File: src/rtl/mul_sched.sv
// Two-requester scheduler for one shared external multiplier: operand register (S1)
// feeding per-requester result holding registers (S2). Define MUL_SCHED_RR_EN for round-robin tie-break.
module mul_sched #(
  parameter int OP_W = 10,
  parameter int P_W  = 2*OP_W
) (
  input  logic            clk,
  input  logic            rst_n,
  input  logic            in_valid0,
  input  logic            in_valid1,
  output logic            in_ready0,
  output logic            in_ready1,
  input  logic [OP_W-1:0] in_a0,
  input  logic [OP_W-1:0] in_b0,
  input  logic [OP_W-1:0] in_a1,
  input  logic [OP_W-1:0] in_b1,
  output logic [OP_W-1:0] mul_a,
  output logic [OP_W-1:0] mul_b,
  input  logic [P_W-1:0]  mul_p,
  output logic            out_valid0,
  output logic            out_valid1,
  input  logic            out_ready0,
  input  logic            out_ready1,
  output logic [P_W-1:0]  out_p0,
  output logic [P_W-1:0]  out_p1,
  output logic            busy,
  output logic [15:0]     ops_done
);

  logic s1_valid;
  logic s1_id;
  logic elig0, elig1, req0, req1, win, grant;
  logic hs0, hs1, ld0, ld1;

`ifdef MUL_SCHED_RR_EN
  logic prio;  // requester favoured on the next tie
`endif

  always_comb begin
    elig0 = !((s1_valid && !s1_id) || (out_valid0 && !out_ready0));
    elig1 = !((s1_valid &&  s1_id) || (out_valid1 && !out_ready1));
    req0  = in_valid0 && elig0;
    req1  = in_valid1 && elig1;
`ifdef MUL_SCHED_RR_EN
    win   = (req0 && req1) ? prio : req1;
`else
    win   = !req0 && req1;
`endif
    in_ready0 = rst_n && req0 && !win;
    in_ready1 = rst_n && req1 &&  win;
    grant     = in_ready0 || in_ready1;
  end

  assign hs0  = out_valid0 && out_ready0;
  assign hs1  = out_valid1 && out_ready1;
  assign ld0  = s1_valid && !s1_id;
  assign ld1  = s1_valid &&  s1_id;
  assign busy = s1_valid || out_valid0 || out_valid1;

  // S1: operands are held when idle so the multiplier inputs do not toggle
  always_ff @(posedge clk or negedge rst_n) begin
    if (!rst_n) begin
      s1_valid <= 1'b0;
      s1_id    <= 1'b0;
      mul_a    <= '0;
      mul_b    <= '0;
    end else if (grant) begin
      s1_valid <= 1'b1;
      s1_id    <= win;
      mul_a    <= win ? in_a1 : in_a0;
      mul_b    <= win ? in_b1 : in_b0;
    end else begin
      s1_valid <= 1'b0;
    end
  end

`ifdef MUL_SCHED_RR_EN
  always_ff @(posedge clk or negedge rst_n) begin
    if (!rst_n)     prio <= 1'b0;
    else if (grant) prio <= ~win;
  end
`endif

  // S2: a load wins over a same-cycle drain
  always_ff @(posedge clk or negedge rst_n) begin
    if (!rst_n) begin
      out_valid0 <= 1'b0;
      out_valid1 <= 1'b0;
      out_p0     <= '0;
      out_p1     <= '0;
      ops_done   <= '0;
    end else begin
      if (ld0) begin
        out_valid0 <= 1'b1;
        out_p0     <= mul_p;
      end else if (hs0) begin
        out_valid0 <= 1'b0;
      end
      if (ld1) begin
        out_valid1 <= 1'b1;
        out_p1     <= mul_p;
      end else if (hs1) begin
        out_valid1 <= 1'b0;
      end
      ops_done <= ops_done + 16'(hs0) + 16'(hs1);
    end
  end

endmodule

File: config.mk
export PLATFORM = ihp-sg13g2
export DESIGN_NAME = mul_sched
export DESIGN_NICKNAME = d
export VERILOG_FILES = /design/src/rtl/mul_sched.sv
export SDC_FILE = /design/constraint.sdc
export NUM_CORES = 1
export LEC_CHECK = 0
export BUFFER_PORTS_ARGS = -buffer_cell sg13g2_buf_2
export CAP_MARGIN = 10
export CORE_MARGIN = 18
export CORE_UTILIZATION = 40
export DETAILED_ROUTE_END_ITERATION = 16
export GPL_ROUTABILITY_DRIVEN = 0
export PLACE_DENSITY_LB_ADDON = 0.1
export SLEW_MARGIN = 20
export SYNTH_ARGS = -nofsm -noshare
export SYNTH_HDL_FRONTEND = slang
export SYNTH_SLANG_ARGS = --single-unit
File: constraint.sdc
create_clock -name clk -period 1.7 [get_ports clk]
set_input_delay 0.085 -clock clk [delete_from_list [all_inputs] [get_ports clk]]
set_output_delay 0.085 -clock clk [all_outputs]
set_load 0.01 [all_outputs]
## Word level (Yosys, flattened, before mapping)

Cells that the tools add are included.

- Logic and storage cells: 45
- Output and inout port bits: 81
- Register bits after elaboration: 80
- Input bits: 66

- Reduce and logical (&&, ||, !) cells: 27
- Add/subtract/negate cells: 2
- Muxes and demuxes: 7

Operator list:

| kind | count |
|---|---|
| adder 16 x 1 -> 16 bit | 2 |
| two-way mux 10 bit | 2 |
| logical AND 1 bit | 13 |
| logical NOT 1 bit | 7 |
| logical OR 1 bit | 5 |
| two-way mux 1 bit | 5 |
| nonzero test 2 bit | 2 |

## Logic depth before layout (Yosys ltp)

Gate-level depths: netlist of run 1.

- Word-level depth: 11
- Depth in mapped cells: 7

## Worst setup path after synthesis of run 1

No wires, ideal clock.

- Path type: register -> register
- Start point: reg ops_done[2]
- End point: reg ops_done[13]
- Arrival: 869 ps
- Data required time: 1576 ps
- Cell stages (with the launch flop): 6
- Buffers on the path: 1
- Clock period less this slack: 993 ps
- Setup slack: 707 ps
- Cell sequence: dfrbpq_1 -> and3_2 -> nand3_1 -> buf_4 -> nor4_1 -> xor2_1

- Cells in the longest elaborated chain, start to end: 2

Ends and longest elaborated chain:

| item | line | text |
|---|---|---|
| start: declaration | 27 | `output logic [15:0] ops_done` |
| start signal: assignment | 105 | `ops_done <= ops_done + 16'(hs0) + 16'(hs1);` |
| adder 16 x 1 -> 16 bit (2 in a row) | 105 |  |

Every way passes these cells.
A chain may end at the register's enable or synchronous reset.

## Worst setup path after layout of run 1

- Start point: reg out_valid1
- End point: reg mul_b[4]

- Cells in the longest elaborated chain, start to end: 8
- Elaborated cells between the ends (all ways): 11
- Those cells by class: mux (1); reduce/logical (10)

Ends and longest elaborated chain:

| item | line | text |
|---|---|---|
| start: declaration | 21 | `output logic out_valid1,` |
| start signal: assignment | 88 | `out_valid1 <= 1'b0;` |
| start signal: assignment | 100 | `out_valid1 <= 1'b1;` |
| start signal: assignment | 103 | `out_valid1 <= 1'b0;` |
| logical AND 1 bit (*) | 41 | `elig1 = !((s1_valid && s1_id) \|\| (out_valid1 && !out_ready1));` |
| logical OR 1 bit (*) | 41 |  |
| logical NOT 1 bit (*) | 41 |  |
| logical AND 1 bit (*) | 43 | `req1 = in_valid1 && elig1;` |
| logical AND 1 bit | 47 | `win = !req0 && req1;` |
| logical NOT 1 bit | 49 | `in_ready0 = rst_n && req0 && !win;` |
| logical AND 1 bit | 49 |  |
| logical OR 1 bit | 51 | `grant = in_ready0 \|\| in_ready1;` |
| end signal: assignment | 71 | `mul_b <= win ? in_b1 : in_b0;` |
| end: declaration | 18 | `output logic [OP_W-1:0] mul_b,` |

Mark *: on every way between the ends. The rest lies on a longest branch, timed or not.

==> results.env, run 1 <==
DIEAREA_UM2=26900
GROUTE.USAGE.OVERALL_PCT=7.01
CTS.CLK_SLEW.WORST_PATHS_NS=0.03
CP-END-KIND='register'
NUM_TAP_CELLS=0
FINAL.SETUP.WORST_SLACK_NS=0.356
WORSTSETUPSTARTPOINTTYPE='register'
DRC_ERRORS=0
WL_PER_CELL_UM=27.2
ROWS=33
POSTSYNTH.TOPFLOPCELL='sg13g2_dfrbpq_1'
CAP_VIOLATIONS=0
VIAS_PER_CELL=5.60
NUMBER_OF_STANDARD_CELLS_AFTER_SYNTHESIS=307
SYNTH_SEQUENTIAL_AREA_RATIO_PCT=59.8
SETUP_TNS_NS=0
DRC_VIOLATION_TOTAL_AFTER_THE_FIRST_TRITONROUTE_ITERATION=87
POWER-PER-CELL-AREA_nW_PER_UM2=722
POWER.IR.VDD_WORST_mV=6.47
SETUP_REPAIR_AFTER_GLOBAL_ROUTING_MISSED_ITS_MARGIN='no'
GRT_ANTENNA_BEFORE_REPAIR=0
DIE_WIDTH_UM=164
GRT_MAX_DEGREE=17
INITIAL_CORE_UTIL_PCT=41.2
FAILING_CHECKS='max-fanout violations'
VIA_COUNT=2873
CLOCK_PATH_BUFFERS=2
ROUTED_WIRELENGTH_UM=14000
TRITONCTS='done'
FIN_WORST_SKEW_NS=0.00156
DRV_FANOUT=1
SYNTHTOLAYOUTAREAGROWTH_PCT=33.9
FIN_AREA_UM2=8790
GRT_FIRST_PASS_WIRELENGTH_UM=20900
SLEW_HEADROOM_PCT=85.5
WORSTPATHARRIVAL_NS=1.54
DP.FINAL_HPWL_UM=11200
HOLD_PATH_CLASS='primary input to register'
FIRST_GLOBAL_VIAS=3170
TOTAL_OF_WARNINGS_RAISED_BY_YOSYS=1
DESIGN.CORE.AREA_UM2=15900
POST_CTS_REPAIR_SETUP_BUFFERS=0
IO_BUFFERS=146
TIGHTEST_SLEW_NS=0.364
TIMING.CRITICAL_PATH.FANOUT_MAX=8
PLACED_AREA_UM2=7990
NETS=581
TIMING.CRITICAL_PATH.SLOWEST_CELL_DELAY_NS=0.32
CTS-ROOT-BUF='sg13g2_buf_4'
DESIGN.PORTCOUNT=147
FIN_CRIT_SH_PCT=79.1
POSTROUTEANTENNANETS=0
MAXCLOCKFREQUENCY_MHz=744
H-TREE-DEPTH=4
CRIT_CHAIN='nor2b_1, nor3_1, o21ai_1, buf_1, a22oi_1'
SYNTH-SEQ-CELLS=80
WORST_HOLD_SLACK_NS=0.0144
TIMING.FINAL.HOLD_VIOLATIONS=0
METAL2WIRELENGTH_UM=7070
CLK_LATENCY_NS=0.33
DIE_HEIGHT_UM=164
RUN_STATUS='finished, violations left'
DETAIL_ROUTE.FIRST_PASS.ITERATIONS=4
NUMBER_OF_UNIQUE_STANDARD_CELL_TYPES_USED_BY_SYNTHESIS=29
FINAL_NUMBER_OF_MAX_TRANSITION_VIOLATIONS=0
SETUP-VIOLATIONS-FINAL=0
N_ANTENNA_CELL=0
PLACEMENT.SETUP.WORST_SLACK_NS=0.374
GRT.OVERFLOW.TOTAL=0
CTS_BUFFERS=17
SYNTHESIS.AREA_UM2=6560
METAL4ROUTEDLENGTH_UM=133
ROUTE.METAL3.WL_UM=6750
MIN_PERIOD_NS=1.34
STATIC-LEAKAGE-POWER_nW=510
DRIVE_ABOVE_1_SHARE_PCT=32.9
CLOCK_SINK_COUNT=80
CRIT_TYPE='register to register'
SLOWEST_STAGE='sg13g2_o21ai_1'
CP_DATA_REQUIRED_TIME_NS=1.90
SYN-MEAN-INSTANCE-AREA_UM2=21.4
SYN-NUM-NETS=373
-- cells in the final DEF, fill, tap and decap left out --
| cell type | instances |
|---|---|
| sg13g2_nand3_1 | 5 |
| sg13g2_and2_1 | 3 |
| sg13g2_nor2b_1 | 1 |
| sg13g2_inv_1 | 47 |
| sg13g2_xnor2_1 | 10 |
| sg13g2_and4_1 | 1 |
| sg13g2_nand2b_2 | 1 |
| sg13g2_dfrbpq_1 | 80 |
| sg13g2_buf_2 | 148 |
| sg13g2_or3_1 | 1 |
| sg13g2_mux2_1 | 60 |
| sg13g2_nor4_2 | 1 |
| sg13g2_a21o_1 | 2 |
| sg13g2_buf_8 | 16 |
| sg13g2_or2_1 | 1 |
| sg13g2_buf_4 | 1 |
| sg13g2_nor3_1 | 4 |
| sg13g2_dlygate4sd3_1 | 25 |
| sg13g2_xor2_1 | 7 |
| sg13g2_nor4_1 | 24 |
| sg13g2_a22oi_1 | 20 |
| sg13g2_nand2b_1 | 1 |
| sg13g2_nand2_1 | 9 |
| sg13g2_a21oi_2 | 1 |
| sg13g2_buf_1 | 34 |
| sg13g2_and3_2 | 1 |
| sg13g2_and3_1 | 2 |
| sg13g2_a21oi_1 | 1 |
| sg13g2_o21ai_1 | 2 |
| sg13g2_nor2_1 | 2 |
| sg13g2_nand4_1 | 2 |
-- stage by stage --
stage	util [%]	total power, W	cells
final	55.2	0.00635	513
after floorplan	-	0.00440	307
after detailed placement	50.1	0.00519	471
after CTS	55.2	0.00640	513
after global routing	55.2	0.00663	513
after global placement	50.1	0.00517	471
-- logic make-up (layout without fill, tap and decap cells) --
group	Yosys count	count (layout)	share of synthesized area [%]
xor gates and xnor gates	17	17	3.76
AOI/OAI and AO/OA	26	26	4.33
muxes	60	60	16.6
buffers and inverters	65	271	6.39
DFF	80	80	59.8
and+or+nand+nor	59	59	9.16
-- synthesized netlist by cell type (2+ instances only) --
cell	n	area, µm²
sg13g2_inv_1	47	256
sg13g2_nand4_1	2	21.8
sg13g2_and2_1	3	27.2
sg13g2_buf_1	9	65.3
sg13g2_nand2_1	9	65.3
sg13g2_buf_4	3	43.5
sg13g2_a21o_1	2	25.4
sg13g2_nand3_1	5	45.4
sg13g2_buf_2	6	54.4
sg13g2_o21ai_1	2	18.1
sg13g2_nor2_1	2	14.5
sg13g2_mux2_1	60	1090
sg13g2_dfrbpq_1	80	3920
sg13g2_xnor2_1	10	145
sg13g2_and3_1	2	25.4
sg13g2_nor3_1	4	36.3
sg13g2_xor2_1	7	102
sg13g2_nor4_1	24	261
sg13g2_a22oi_1	20	217
-- worst paths after layout --
path                         startpoint      endpoint  slack [ns]  cells after the start
hold reg to reg            ops_done[15]  ops_done[15]        0.29                      1
hold / removal               out_ready0    out_valid0        0.01                      3
setup / recovery             out_valid1      mul_b[4]        0.36                      5
setup reg to reg             out_valid1      mul_b[4]        0.36                      5
min in group asynchronous         rst_n      mul_b[9]        0.32                      2
max in group asynchronous         rst_n  ops_done[13]        0.70                      5
-- registers in the layout (all words and copies together) (netlist names) --
| register | count |
|---|---|
| out_valid0 | 1 |
| mul_a | 10 |
| mul_b | 10 |
| s1_valid | 1 |
| out_p0 | 20 |
| s1_id | 1 |
| ops_done | 16 |
| out_p1 | 20 |
| out_valid1 | 1 |
-- what timing repair did --
action,in CTS,in global routing
hold buffers,25,0
endpoints found under the hold margin,46,0
resized for setup,0,0
-- area by class of cell --
type	count	area, µm²
inverter	47	256
timing repair buffer	207	2000
clock buffer	17	392
multi-input combinational	162	2220
sequential	80	3920
fill	856	7140
-- metal layers --
metal | GRT usage (%) | vias to the layer above | part of all wire, %
Metal1 | - | 1535 | -
Metal2 | 16.4 | 1316 | 51
Metal3 | 12.1 | 22 | 48
Metal4 | 0.0513 | 0 | 0.95
Metal5 | 0 | - | 0
-- worst max-delay path, delay by kind of cell, from the launching register on --
| kind | cells | cell delay, ns |
|---|---|---|
| compound gates | 2 | 0.43 |
| buf+inv | 1 | 0.25 |
| flops | 1 | 0.21 |
| simple gates | 2 | 0.33 |
-- report_power, final --
| part | internal [W] | switching, W |
|---|---|---|
| combinational | 0.000840 | 0.000658 |
| sequential | 0.00343 | 0.000255 |
| clock | 0.000708 | 0.000457 |
No activity file was read; power rests on OpenSTA's default activity.
==> run 2: changes to the inputs <==
==> constraint.sdc (replaced) <==
create_clock -name clk -period 1.2 [get_ports clk]
set_input_delay 0.06 -clock clk [delete_from_list [all_inputs] [get_ports clk]]
set_output_delay 0.06 -clock clk [all_outputs]
set_load 0.01 [all_outputs]
==> results.env, run 2 (synthesis gave the netlist of run 1 again) <==
RUN_STATUS='finished, violations left'
FAILING_CHECKS='max-fanout violations'
TIMING.FINAL.HOLD_VIOLATIONS=0  # unchanged
INTERNAL-POWER_W=0.00714  # +44%
WL_PER_CELL_UM=26.8  # -1.5%
WORSTSETUPSTARTPOINTTYPE='register'
CLOCK_PATH_BUFFERS=2  # unchanged
LAYOUT.CELLS.MOST_COMMON_LIST='156 x sg13g2_buf_2, 80 x sg13g2_dfrbpq_1, 60 x sg13g2_mux2_1'
TIGHTEST_SLEW_NS=0.256  # -0.108 ns
LAYOUT_COMMONEST_CELL='sg13g2_buf_2'
POWER.SEQUENTIAL.FRACTION_PCT=56.9  # -1.1 points
SETUP_REPAIR_AFTER_GLOBAL_ROUTING_MISSED_ITS_MARGIN='yes'
CAP_VIOLATIONS=0  # unchanged
SWITCHING_SHARE_PCT=21.8  # +0.26 points
DETAIL_ROUTE.FIRST_PASS.ITERATIONS=4  # unchanged
PLACED_AREA_UM2=8150  # +2.1%
CRIT_TYPE='register to output port'
INITIAL_CORE_UTIL_PCT=41.2  # unchanged
POST-PLACE-CELLS=487  # +3.4%
SLEW_HEADROOM_PCT=89.8  # +4.3 points
FINAL_NUMBER_OF_MAX_TRANSITION_VIOLATIONS=0  # unchanged
GRT_ANTENNA_BEFORE_REPAIR=0  # unchanged
CP_DATA_REQUIRED_TIME_NS=1.14  # -0.76 ns
HOLD_DEPTH=4  # +1
TIMING.CRITICAL_PATH.FANOUT_MAX=6  # -2
DRC_VIOLATION_TOTAL_AFTER_THE_FIRST_TRITONROUTE_ITERATION=122  # +40%
SETUP_TNS_NS=0  # unchanged
TRITONCTS='done'
STATIC-LEAKAGE-POWER_nW=489  # -4.2%
POWER.IR.VDD_WORST_mV=15.6  # +140%
FIN_WORST_SKEW_NS=0.00286  # +0.00130 ns
DIEAREA_UM2=26900  # unchanged
VIAS_PER_CELL=5.43  # -3.0%
DESIGN.CORE.AREA_UM2=15900  # unchanged
CTS-ROOT-BUF='sg13g2_buf_4'
CP-END-KIND='output port'
SLOWEST_STAGE='sg13g2_dfrbpq_1'
SWITCHING_POWER_W=0.00200  # +46%
WORST-R2R-SETUP-SLACK_NS=0.10  # -0.26 ns
POWER.CLOCK.FRACTION_PCT=18.1  # -0.3 points
VIA_COUNT=2989  # +4.0%
FIRST_GLOBAL_VIAS=3310  # +4.4%
MAXCLOCKFREQUENCY_MHz=891
DRV_FANOUT=1  # unchanged
TIMING.CRITICAL_PATH.SLOWEST_CELL_DELAY_NS=0.18  # -0.14 ns
SETUP-VIOLATIONS-FINAL=0  # unchanged
CRIT_CHAIN='nand2b_2, buf_4, and3_2, and2_1, buf_2'
DRC_ERRORS=0  # unchanged
GRT_MAX_DEGREE=17  # unchanged
CTS_BUFFERS=17  # unchanged
FIN_AREA_UM2=9290  # +5.7%
DRIVE_ABOVE_1_SHARE_PCT=34.2  # +1.2 points
POWER-PER-CELL-AREA_nW_PER_UM2=984  # +36%
NUM_TAP_CELLS=0  # unchanged
SYNTHTOLAYOUTAREAGROWTH_PCT=41.6
LAYOUT.CELLS.NON_FILLER=550  # +7.2%
GRT.OVERFLOW.TOTAL=0  # unchanged
FIN_CRIT_SH_PCT=93.6
POSTROUTEANTENNANETS=0  # unchanged
IO_BUFFERS=146  # unchanged
ROUTED_WIRELENGTH_UM=14700  # +5.6%
RR_WORST_DEPTH=6  # +1
MIN_PERIOD_NS=1.12
ROWS=33  # unchanged
DIE_HEIGHT_UM=164  # unchanged
HOLD_PATH_CLASS='primary input to register'
COMBPWRFRAC_PCT=25.0  # +1.4 points
DESIGN.PORTCOUNT=147  # unchanged
CTS.CLK_SLEW.WORST_PATHS_NS=0.03  # about the same
N_ANTENNA_CELL=0  # unchanged
WORSTPATHARRIVAL_NS=1.06  # -0.48 ns
H-TREE-DEPTH=4  # unchanged
TOP_REGS='out_p0 (20), out_p1 (20), ops_done (16)'
DP.FINAL_HPWL_UM=11500  # +2.5%
CLK_LATENCY_NS=0.33  # about the same
DIE_WIDTH_UM=164  # unchanged
GROUTE.USAGE.OVERALL_PCT=7.47  # +0.45 points
CLOCK_SINK_COUNT=80  # unchanged
NETS=618  # +6.4%
GRT_FIRST_PASS_WIRELENGTH_UM=22300  # +6.8%
==> run 2: layout make-up <==
cell class	count	area, µm²
fill	831	6640
sequential	80	3920
timing repair buffer	244	2470
multi-input combinational	162	2250
clock buffer	17	392
inverter	47	256
==> run 2: critical path, delay by kind of cell (launching register included) <==
| family | cells | cell delay [ns] |
|---|---|---|
| buffers and inverters | 2 | 0.20 |
| flip-flops | 1 | 0.18 |
| AND/OR/NAND/NOR | 3 | 0.34 |
==> run 2: power groups by stage <==
stage / Clock [W] / Sequential (W) / Combinational (W)
4_1_cts: 0.00170 / 0.00521 / 0.00229
2_1_floorplan: 0 / 0.00538 / 0.000860
3_5_place_dp: 0 / 0.00524 / 0.00219
6_report: 0.00166 / 0.00520 / 0.00228
3_3_place_gp: 0 / 0.00524 / 0.00216
5_1_grt: 0.00181 / 0.00528 / 0.00249
==> run 2: path summary, 6_finish.rpt <==
check                             startpoint            to
worst max-delay path                   s1_id     in_ready0
worst min-delay path              out_ready1   ops_done[0]
worst max register to register    out_valid1      mul_b[4]
worst min register to register  ops_done[15]  ops_done[15]
max in group asynchronous              rst_n     out_p0[2]
min in group asynchronous              rst_n      mul_b[8]
==> run 2: through the flow <==
stage	hold WS [ns]	total power, W	setup WS, ns	util (%)
after floorplan	0.157	0.00624	0.207	-
after global placement	0.259	0.00740	0.0822	51.2
after detailed placement	0.260	0.00743	0.0482	51.2
after CTS	0.00636	0.00921	0.0165	57.8
after global routing	0.0182	0.00958	-0.0121	58.3
final	0.0234	0.00914	0.0773	58.3
==> run 2: metal layers <==
metal / wire (µm) / GRT usage, %
Metal2: 7840 / 18.5
Metal3: 6820 / 12.1
Metal4: 73 / 0
Metal5: 0 / 0
==> run 2: repair_timing <==
item | 4_1_cts | 5_1_grt
setup endpoints to repair | 2 | 12
setup buffers | 0 | 6
pin swaps | 0 | 4
hold endpoints to repair | 60 | 0
resized for setup | 4 | 6
hold buffers | 40 | 0
